<file path="config.mk">
export PLATFORM = ihp-sg13g2
export DESIGN_NAME = muller_pipeline_flat
export DESIGN_NICKNAME = d
export VERILOG_FILES = /design/src/rtl/muller_pipeline_if.sv /design/src/rtl/muller_pipeline.sv /design/src/flat_wrapper.sv
export SDC_FILE = /design/constraint.sdc
export NUM_CORES = 1
export LEC_CHECK = 0
export BUFFER_PORTS_ARGS = -buffer_cell sg13g2_buf_2
export CAP_MARGIN = 20
export CELL_PAD_IN_SITES_DETAIL_PLACEMENT = 0
export CELL_PAD_IN_SITES_GLOBAL_PLACEMENT = 1
export CORE_MARGIN = 24
export CORE_UTILIZATION = 30
export CTS_BUF_LIST = sg13g2_buf_16
export DETAILED_ROUTE_END_ITERATION = 8
export GPL_ROUTABILITY_DRIVEN = 0
export HOLD_SLACK_MARGIN = 0.03
export PLACE_DENSITY_LB_ADDON = 0.08
export REMOVE_ABC_BUFFERS = 1
export SLEW_MARGIN = 0
export SYNTH_ARGS = -nofsm -noshare
export SYNTH_HDL_FRONTEND = slang
export SYNTH_SLANG_ARGS = --single-unit
export TNS_END_PERCENT = 20
</file>
<file path="constraint.sdc">
create_clock -name clk -period 0.8 [get_ports clk]
set_input_delay 0.2 -clock clk [delete_from_list [all_inputs] [get_ports clk]]
set_output_delay 0.2 -clock clk [all_outputs]
set_load 0.01 [all_outputs]
</file>
<file path="src/rtl/muller_pipeline_if.sv">
// rtl/muller_pipeline_if.sv - bundled-data 2-phase handshake bundle for muller_pipeline
//
// Purpose: groups the producer-side and consumer-side handshake lines of the
// micropipeline. The pipeline takes the slave view; the producer/consumer
// environment takes the master view.
// Signals:
//   in_req   producer request, a toggle offers a token
//   in_data  bundled data, stable while in_req != in_ack
//   in_ack   producer acknowledge
//   out_req  consumer request, a toggle presents a token
//   out_data bundled data, valid while out_req != out_ack
//   out_ack  consumer acknowledge, a toggle consumes the token
interface muller_pipeline_if #(
  parameter int WIDTH = 8
) ();
  logic             in_req;
  logic [WIDTH-1:0] in_data;
  logic             in_ack;
  logic             out_req;
  logic [WIDTH-1:0] out_data;
  logic             out_ack;

  modport master (
    output in_req, in_data, out_ack,
    input  in_ack, out_req, out_data
  );

  modport slave (
    input  in_req, in_data, out_ack,
    output in_ack, out_req, out_data
  );
endinterface

</file>
<file path="src/rtl/muller_pipeline.sv">
// rtl/muller_pipeline.sv - clocked 2-phase micropipeline of DEPTH Muller C-element stages
//
// Purpose: DEPTH-token FIFO built from C-element control stages, each gating a
// WIDTH-bit data register, with transition-signalled bundled-data handshakes
// on both sides and optional synchronisers on in_req/out_ack.
// Ports:
//   clk        rising-edge clock
//   rst_n      asynchronous active-low reset
//   bus        muller_pipeline_if.slave (in_req/in_data/in_ack, out_req/out_data/out_ack)
//   occupancy  tokens held, only when MULLER_PIPE_OCC_EN is defined
// Parameters: WIDTH (1..32), DEPTH (2..16), SYNC_STAGES (0..3, 0 = direct use).
// Optional feature macro: MULLER_PIPE_OCC_EN (registered occupancy port).
module muller_pipeline #(
  parameter int WIDTH       = 8,
  parameter int DEPTH       = 4,
  parameter int SYNC_STAGES = 2
) (
  input  logic                         clk,
  input  logic                         rst_n,
  muller_pipeline_if.slave             bus
`ifdef MULLER_PIPE_OCC_EN
  ,
  output logic [$clog2(DEPTH+1)-1:0]   occupancy
`endif
);

  logic             rq;
  logic             ak;
`ifdef MULLER_PIPE_OCC_EN
  logic             ak_nxt;
`endif

  logic [DEPTH-1:0] c_q, c_d;
  logic [DEPTH-1:0] a_vec, b_vec;
  logic [WIDTH-1:0] d_q [DEPTH];
  logic [WIDTH-1:0] d_d [DEPTH];

  // Handshake input synchronisers; bit 0 samples the pin, MSB feeds the stages.
  if (SYNC_STAGES > 0) begin : g_sync
    logic [SYNC_STAGES-1:0] rq_sync_q, rq_sync_d;
    logic [SYNC_STAGES-1:0] ak_sync_q, ak_sync_d;

    always_comb begin
      rq_sync_d = (rq_sync_q << 1) | SYNC_STAGES'(bus.in_req);
      ak_sync_d = (ak_sync_q << 1) | SYNC_STAGES'(bus.out_ack);
    end

    always_ff @(posedge clk or negedge rst_n) begin
      if (!rst_n) begin
        rq_sync_q <= '0;
        ak_sync_q <= '0;
      end else begin
        rq_sync_q <= rq_sync_d;
        ak_sync_q <= ak_sync_d;
      end
    end

    assign rq = rq_sync_q[SYNC_STAGES-1];
    assign ak = ak_sync_q[SYNC_STAGES-1];
`ifdef MULLER_PIPE_OCC_EN
    assign ak_nxt = ak_sync_d[SYNC_STAGES-1];
`endif
  end else begin : g_direct
    assign rq = bus.in_req;
    assign ak = bus.out_ack;
`ifdef MULLER_PIPE_OCC_EN
    assign ak_nxt = bus.out_ack;
`endif
  end

  // a[i] is the upstream control bit, b[i] the inverted downstream one.
  // The C-element output follows a/b when they agree and holds otherwise.
  always_comb begin
    a_vec = {c_q[DEPTH-2:0], rq};
    b_vec = ~{ak, c_q[DEPTH-1:1]};
    c_d   = c_q;
    for (int i = 0; i < DEPTH; i++) begin
      c_d[i] = (a_vec[i] & b_vec[i]) | (c_q[i] & (a_vec[i] | b_vec[i]));
    end
  end

  // A stage captures from upstream on its own toggle; the upstream register is
  // guaranteed stable that cycle because a stage holding a token cannot toggle.
  always_comb begin
    for (int i = 0; i < DEPTH; i++) begin
      d_d[i] = d_q[i];
    end
    if (c_d[0] != c_q[0]) begin
      d_d[0] = bus.in_data;
    end
    for (int i = 1; i < DEPTH; i++) begin
      if (c_d[i] != c_q[i]) begin
        d_d[i] = d_q[i-1];
      end
    end
  end

  always_ff @(posedge clk or negedge rst_n) begin
    if (!rst_n) begin
      c_q <= '0;
      for (int i = 0; i < DEPTH; i++) begin
        d_q[i] <= '0;
      end
    end else begin
      c_q <= c_d;
      for (int i = 0; i < DEPTH; i++) begin
        d_q[i] <= d_d[i];
      end
    end
  end

  assign bus.in_ack   = c_q[0];
  assign bus.out_req  = c_q[DEPTH-1];
  assign bus.out_data = d_q[DEPTH-1];

`ifdef MULLER_PIPE_OCC_EN
  localparam int OCC_W = $clog2(DEPTH+1);

  logic [OCC_W-1:0] occ_q, occ_d;
  logic [DEPTH:0]   c_nxt_ext;

  // Counted from post-edge control bits so the count lands on the same edge as c.
  always_comb begin
    c_nxt_ext = {ak_nxt, c_d};
    occ_d     = '0;
    for (int i = 0; i < DEPTH; i++) begin
      occ_d = occ_d + OCC_W'(c_nxt_ext[i] ^ c_nxt_ext[i+1]);
    end
  end

  always_ff @(posedge clk or negedge rst_n) begin
    if (!rst_n) begin
      occ_q <= '0;
    end else begin
      occ_q <= occ_d;
    end
  end

  assign occupancy = occ_q;
`endif

endmodule

</file>
<file path="src/flat_wrapper.sv">
// flat-port wrapper written by rule: the top's interface ports become plain ports
module muller_pipeline_flat 
#(
  parameter int WIDTH       = 8,
  parameter int DEPTH       = 4,
  parameter int SYNC_STAGES = 2
)
  (clk, rst_n, bus_in_req, bus_in_data, bus_out_ack, bus_in_ack, bus_out_req, bus_out_data);
  muller_pipeline_if #(.WIDTH(WIDTH)) bus_i ();
  input  logic clk;
  input  logic rst_n;
  input wire logic [$bits(bus_i.in_req)-1:0] bus_in_req;
  input wire logic [$bits(bus_i.in_data)-1:0] bus_in_data;
  input wire logic [$bits(bus_i.out_ack)-1:0] bus_out_ack;
  output wire logic [$bits(bus_i.in_ack)-1:0] bus_in_ack;
  output wire logic [$bits(bus_i.out_req)-1:0] bus_out_req;
  output wire logic [$bits(bus_i.out_data)-1:0] bus_out_data;
  assign bus_i.in_req = bus_in_req;
  assign bus_i.in_data = bus_in_data;
  assign bus_i.out_ack = bus_out_ack;
  assign bus_in_ack = bus_i.in_ack;
  assign bus_out_req = bus_i.out_req;
  assign bus_out_data = bus_i.out_data;
  muller_pipeline #(.WIDTH(WIDTH), .DEPTH(DEPTH), .SYNC_STAGES(SYNC_STAGES)) u_core (.clk(clk), .rst_n(rst_n), .bus(bus_i));
endmodule
</file>
; After elaboration in Yosys (flattened, before gate mapping)
; Index checks and enable logic that the tools add are counted.
[totals]
ff_bits = 40
in_bits = 12
output_inout_bits = 10
elab_cells = 30
[classes]
n_eq_ne = 4
bitwise_logic = 19
[op_table]
columns = operator, n
row1 = $and 1x1->1, 8
row2 = $or 1x1->1, 8
row3 = $ne 1x1->1, 4
row4 = $not 4->4, 1
row5 = $or 2x1->2, 2

; Depth between registers and ports, before layout
; Gate-level depths: netlist of run 1.
[depth]
ltp_word = 5
ltp_mapped = 5
ltp_nobuf = 3

; Worst setup path before layout of run 1
; Ideal clock, no wire load.
[synth_path]
kind = register -> register
startpoint = register u_core.c_q[0]
endpoint = register u_core.d_q[24] (netlist name)
setup_time_ns = 0.138
arrival_time_ns = 0.677
required_time_ns = 0.662
slack_ns = -0.016
path_stages_with_launch = 5
path_buffers = 2
synth_period_minus_slack_ns = 0.816
path_cell_list = dfrbpq_1 > buf_8 > buf_4 > mux2_1 > a221oi_1
[synth_between]
elab_chain_cells = 3
[synth_rtl]
columns = element, line_no
row1 = "start, declared", muller_pipeline.sv:33  ; logic [DEPTH-1:0] c_q, c_d;
row2 = "start signal, assigned", muller_pipeline.sv:100  ; c_q <= '0;
row3 = "start signal, assigned", muller_pipeline.sv:105  ; c_q <= c_d;
row4 = $and 1x1->1, muller_pipeline.sv:78  ; c_d[i] = (a_vec[i] & b_vec[i]) | (c_q[i] & (a_vec[i] | b_vec[i]));
row5 = $or 1x1->1, muller_pipeline.sv:78
row6 = $ne 1x1->1 *, muller_pipeline.sv:88  ; if (c_d[0] != c_q[0]) begin
row7 = "end signal, assigned by index", muller_pipeline.sv:107  ; d_q[i] <= d_d[i];
row8 = "end, declared", muller_pipeline.sv:35  ; logic [WIDTH-1:0] d_q [DEPTH];
; Mark *: on every way between the ends. The rest lies on a longest branch, timed or not.
; A chain may end at the register's enable or synchronous reset.

; Worst setup path after layout of run 1
[layout_path]
startpoint = register u_core.c_q[1]
endpoint = register u_core.d_q[9] (netlist name)
[layout_between]
elab_chain_cells = 4
elab_cells_between_ends = 5
cone_classes = 1 x eq/ne / 4 x bitwise
[layout_rtl]
columns = element, line_no
row1 = $or 1x1->1, muller_pipeline.sv:78
row2 = $and 1x1->1, muller_pipeline.sv:78
row3 = $or 1x1->1 *, muller_pipeline.sv:78
row4 = $ne 1x1->1 *, muller_pipeline.sv:92  ; if (c_d[i] != c_q[i]) begin
; Marked as above.

==> flow_metrics.tcl, run 1 <==
set metrics [dict create \
    clock_tree_from_tritoncts "done" \
    cts-buffers-inserted 9 \
    number_of_design_rule_violations_left_by_the_first_detailed_router_iteration 94 \
    report.final.slew_viol_count 0 \
    layout.cells.most_common "o21ai_1" \
    finalInstanceArea_sq_mm 0.00595 \
    run_status "finished with violations" \
    rsz0062_at_grt "yes" \
    netlist.top_cell.by_area "dfrbpq_1" \
    r2r_setup_slack_ps -30 \
    violations "setup timing" \
    design.die.area_sq_mm 0.0297 \
    layoutNonFillerInstCount 356 \
    placedInstanceArea_sq_mm 0.00526 \
    post_drt_wl_per_cell_um 23.3 \
    end_kind "flop" \
    cpPeakStageDelay_ps 210 \
    hold_path.class "input pin to flop" \
    num_rows 32 \
    layout_common_cells "o21ai_1 (52), nand2b_1 (50), dfrbpq_1 (35)" \
    synthToLayoutAreaGrowth_pct 28.2 \
    cts_htree_levels 3 \
    netlist.area_leader.share_pct 42.2 \
    final-hold-violation-count 0 \
    total_power_w 0.0117 \
    crit_path_cell_trace "buf_8, nand2b_1, buf_2, o21ai_1, a221oi_1" \
    worst-endpoint-arrival_ps 850 \
    cts_sinks 40 \
    avgSynthCellArea_sq_um 15.7 \
    synth_cell_type_count 24 \
    initial_cell_density_of_the_core_pct 30.9 \
    path_max_fanout 5 \
    max_clock_freq_ghz 1.20 \
    drv_cap 0 \
    fin_skew_ps 4.90 \
    clkTransAtPathRegs_ps 20 \
    synth.ff_latch_count 40 \
    tightest_slew_ps 168 \
    worst-path-buf-inv 2 \
    vdd_ir_drop_max_mv 22.1 \
    criticalPathCategory "flop to flop" \
    clock_path_buffers 2 \
    tap-cell-count 0 \
    per_cell_via_count_in_the_routed_design 6.18 \
    netlist_instances 295 \
    die_w_um 172 \
    top_level_ports 22 \
    grt_first_pass_wirelength_mm 13.8 \
    place_hpwl_mm 6.45 \
    instance_count_after_placement_with_tap_cells_included 346 \
    clk_root_buffer_cell "buf_16" \
    layout_setup_ws_ps -33.9 \
    register_area_share_after_synthesis_pct 42.2 \
    post_route_cells_drive_above_1_share_pct 27.8 \
    cp-start-kind "flop" \
    required_ps 820 \
    antenna-diode-count 0 \
    finish.net_count 370 \
    chipHeight_um 172 \
    clkLatencyLatePin_ps 160 \
    placeableCoreArea_sq_mm 0.0150 \
    drt_pre_antenna_iters 4 \
    critPathTopFamily "compound AO/OA/AOI/OAI gates" \
    crit_slowest_cell "dfrbpq_2" \
    power_density_mw_per_mm2 1970 \
    gr-usage-all-layers_pct 4.09 \
    final_period_minus_worst_setup_slack_ps 834 \
    ant_nets 0 \
    first_global_vias 2309 \
    grt_start_max_net_pins 9 \
    ys.warnings.count 1 \
    postCtsHoldBufs 0 \
    slew-limit-headroom_pct 93.3 \
    postRouteWirelength_mm 8.30 \
    drcViolationCount 0 \
    grt_remaining_overflow 0 \
    drv_fanout 0 \
    numPortBuffers 21 \
    min_period_over_period_pct 104 \
    grt_antenna_before_repair 0 \
    yosys-top-cells-area "dfrbpq_1 (42%), o21ai_1 (10%), a221oi_1 (10%)" \
    fillCellCount 926 \
    routed-via-count 2201 \
    total_leakage_power_nw 618 \
    setup_violations 18 \
    syn-cell-area_sq_mm 0.00464 \
]
## area by class of cell
class | instances | area (sq um) | share of cell area (%)
clock buffers | 9 | 408 | 6.86
multi-input cells | 209 | 2270 | 38.2
repair buffers | 88 | 1240 | 20.9
inverters | 10 | 56.2 | 0.945
flip-flops and latches | 40 | 1970 | 33.1
## power by group
part | total [W] | switching [W] | internal, W
Sequential | 0.00453 | 0.000567 | 0.00396
Clock | 0.00226 | 0.000631 | 0.00163
Combinational | 0.00493 | 0.00206 | 0.00287
Total | 0.0117 | 0.00326 | 0.00846
## cells by family after synthesis
group	Yosys count	synth area share, %
DFF	40	42.2
buffers and inverters	46	9.50
muxes	9	3.56
AOI/OAI and AO/OA	85	20.5
and+or+nand+nor	115	24.2
## repair_timing
item / CTS / global route
pin swaps: 14 / 8
gates resized for setup: 22 / 15
setup buffers: 0 / 1
setup endpoints to repair: 35 / 36
## final timing paths
path,start,endpoint,cells past startpoint
setup / recovery,u_core.c_q[1],u_core.d_q[9],5
hold / removal,bus_in_req,u_core.g_sync.rq_sync_q[0],1
setup reg to reg,u_core.c_q[1],u_core.d_q[9],5
hold reg to reg,u_core.g_sync.ak_sync_q[0],u_core.g_sync.ak_sync_q[1],0
max in group asynchronous,rst_n,u_core.bus.out_data[4],2
min in group asynchronous,rst_n,u_core.g_sync.rq_sync_q[0],1
## cells in the mapped netlist (all sizes together)
cell / number
a21o: 1
a221oi: 32
and2: 2
buf: 36
dfrbpq: 40
inv: 10
mux2: 9
nand2: 2
nand2b: 51
nor2: 8
nor2b: 2
nor3: 32
o21ai: 52
or2: 10
or3: 8
## registers in the layout, indices dropped and copies added (netlist names)
| name | count |
|---|---|
| u_core.bus.out_data | 8 |
| u_core.c_q | 4 |
| u_core.d_q | 24 |
| u_core.g_sync.ak_sync_q | 2 |
| u_core.g_sync.rq_sync_q | 2 |
## layer usage
metal	GRT usage, %	up-vias	wire, um
Metal1	-	1210	-
Metal2	10.3	970	4650
Metal3	6.48	21	3580
Metal4	0	0	65
Metal5	0	-	0
## through the flow
| stage | setup TNS (ps) | util (%) | setup WS [ps] | hold WS (ps) |
|---|---|---|---|---|
| after global placement | -1050 | 35.0 | -61.6 | 184 |
| after detailed placement | -1170 | 35.0 | -66.2 | 184 |
| after global routing | -1360 | 39.6 | -89.3 | 107 |
| final | -314 | 39.6 | -33.9 | 127 |
| after CTS | -474 | 38.7 | -35.6 | 110 |
| after floorplan | -18710 | - | -614 | 184 |
Power figures use the tool's default switching activity.
==> run 2: changes to the inputs <==
==> constraint.sdc (replaced) <==
create_clock -name clk -period 0.8 [get_ports clk]
set_input_delay 0.2 -clock clk [delete_from_list [all_inputs] [get_ports clk]]
set_output_delay 0.2 -clock clk [all_outputs]
set_load 0.005 [all_outputs]
==> flow_metrics.tcl, run 2 (synthesis results as in run 1) <==
set metrics [dict create \
    clock_tree_from_tritoncts "done" \
    number_of_design_rule_violations_left_by_the_first_detailed_router_iteration 106 \
    total_leakage_power_nw 618 \
    internal-power_w 0.00843 \
    total_switching_power_w 0.00320 \
    path_max_fanout 6 \
    layout.cells.most_common "o21ai_1" \
    top_level_ports 22 \
    worst_hold_startpoint "bus_in_req" \
    layout.core_utilization_pct 39.0 \
    postRouteWirelength_mm 8.40 \
    largest_register_ff_count 24 \
    rsz0062_at_grt "yes" \
    required_ps 830 \
    worst_r2r_startpoint "u_core.c_q[1]" \
    drv_cap 0 \
    tightest_slew_ps 171 \
    postCtsHoldBufs 0 \
    hold_path.class "input pin to flop" \
    design.die.area_sq_mm 0.0297 \
    preCtsSetupSlack_ps -82.4 \
    grt_first_pass_wirelength_mm 14.0 \
    grt_remaining_overflow 0 \
    cp-start-kind "flop" \
    clkTransAtPathRegs_ps 20 \
    clockPowerShare_pct 19.5 \
    antenna-diode-count 0 \
    post_drt_wl_per_cell_um 23.7 \
    timing.critical_path.from "u_core.c_q[1]" \
    chipHeight_um 172 \
    setup_violations 13 \
    final_period_minus_worst_setup_slack_ps 849 \
    grt_start_max_net_pins 9 \
    slew-limit-headroom_pct 93.2 \
    per_cell_via_count_in_the_routed_design 6.19 \
    total_power_w 0.0116 \
    run_status "finished with violations" \
    finish.net_count 369 \
    layout_common_cells "o21ai_1 (52), nand2b_1 (49), dfrbpq_1 (35)" \
    ant_nets 0 \
    min_period_over_period_pct 106 \
    die_w_um 172 \
    place_hpwl_mm 6.43 \
    criticalPathCategory "flop to flop" \
    cts_sinks 40 \
    clk_root_buffer_cell "buf_16" \
    clock_path_buffers 2 \
    finalInstanceArea_sq_mm 0.00586 \
    grt_antenna_before_repair 0 \
    power_frac_seq_pct 38.8 \
    final-seq-area_sq_mm 0.00197 \
    post_route_cells_drive_above_1_share_pct 26.5 \
    final-hold-violation-count 0 \
    layout_setup_ws_ps -48.7 \
    cts_htree_levels 3 \
    max_clock_freq_ghz 1.18 \
    worst-endpoint-arrival_ps 870 \
    vdd_ir_drop_max_mv 19.3 \
    power_density_mw_per_mm2 1980 \
    power.share.switching_pct 27.5 \
    placeableCoreArea_sq_mm 0.0150 \
    top_register "u_core.d_q" \
    initial_cell_density_of_the_core_pct 30.9 \
    gr-usage-all-layers_pct 4.09 \
    drt_pre_antenna_iters 4 \
    drcViolationCount 0 \
    clkLatencyLatePin_ps 160 \
    num_rows 32 \
    synthToLayoutAreaGrowth_pct 26.4 \
    first_global_vias 2338 \
    numPortBuffers 21 \
    drv_fanout 0 \
    fin_skew_ps 1.45 \
    tap-cell-count 0 \
    cts-buffers-inserted 9 \
    report.final.slew_viol_count 0 \
    placedInstanceArea_sq_mm 0.00523 \
    end_kind "flop" \
    routed-via-count 2197 \
    multi_input_comb_area_sq_mm 0.00225 \
    fillCellCount 944 \
    violations "setup timing" \
    logic_pwr_share_pct 41.7 \
]
## run 2: changes by cell type in the layout (fill, tap and decap cells not counted)
cell / previous run / this run
buf_1: 22 / 23
buf_16: 10 / 11
buf_2: 29 / 32
buf_8: 28 / 22
nand2b_1: 50 / 49
nand2b_2: 1 / 2
nor3_1: 20 / 24
nor3_2: 12 / 8
## run 2: per-layer routing
layer / wire (um) / GRT usage [%]
Metal2: 4650 / 10.0
Metal3: 3690 / 6.71
Metal4: 55 / 0
Metal5: 0 / 0
## run 2: worst max-delay path, stage by stage, from the launching register on
cell and delay [ps]:
dfrbpq_2 200, buf_2 90, buf_1 70, nand2b_2 140, buf_8 100, nor3_2 60, a221oi_1 40
## run 2: stage by stage
step	hold WS [ps]	TNS, ps	std cells
6_report	128	-417	355
5_1_grt	109	-2050	355
4_1_cts	112	-589	355
3_5_place_dp	191	-1470	345
3_3_place_gp	184	-1130	345
2_1_floorplan	184	-18560	259
## run 2: final cells by class
class,count,area share [%]
clock buffer,9,6.96
inverter,10,0.959
timing repair buffer,87,20.2
multi-input combinational,209,38.3
sequential,40,33.6
## run 2: timing repair
action	in CTS	in global routing
gates resized for setup	21	9
setup buffers	1	0
setup endpoints to repair	35	37
pin swaps	13	3
## run 2: power groups by stage
| stage | sequential [W] | combinational, W | clock (W) |
|---|---|---|---|
| 2_1_floorplan | 0.00482 | 0.00209 | 0 |
| 3_3_place_gp | 0.00448 | 0.00442 | 0 |
| 5_1_grt | 0.00465 | 0.00538 | 0.00240 |
| 4_1_cts | 0.00452 | 0.00476 | 0.00233 |
| 3_5_place_dp | 0.00450 | 0.00441 | 0 |
| 6_report | 0.00451 | 0.00485 | 0.00227 |
## run 2: final timing paths
check	end	slack, ps	cells past startpoint
setup / recovery	u_core.d_q[25]	-50	6
hold / removal	u_core.g_sync.rq_sync_q[0]	130	1
setup reg to reg	u_core.d_q[25]	-50	6
hold reg to reg	u_core.g_sync.ak_sync_q[1]	190	0
max in group asynchronous	u_core.bus.out_data[1]	310	2
min in group asynchronous	u_core.g_sync.rq_sync_q[0]	290	1
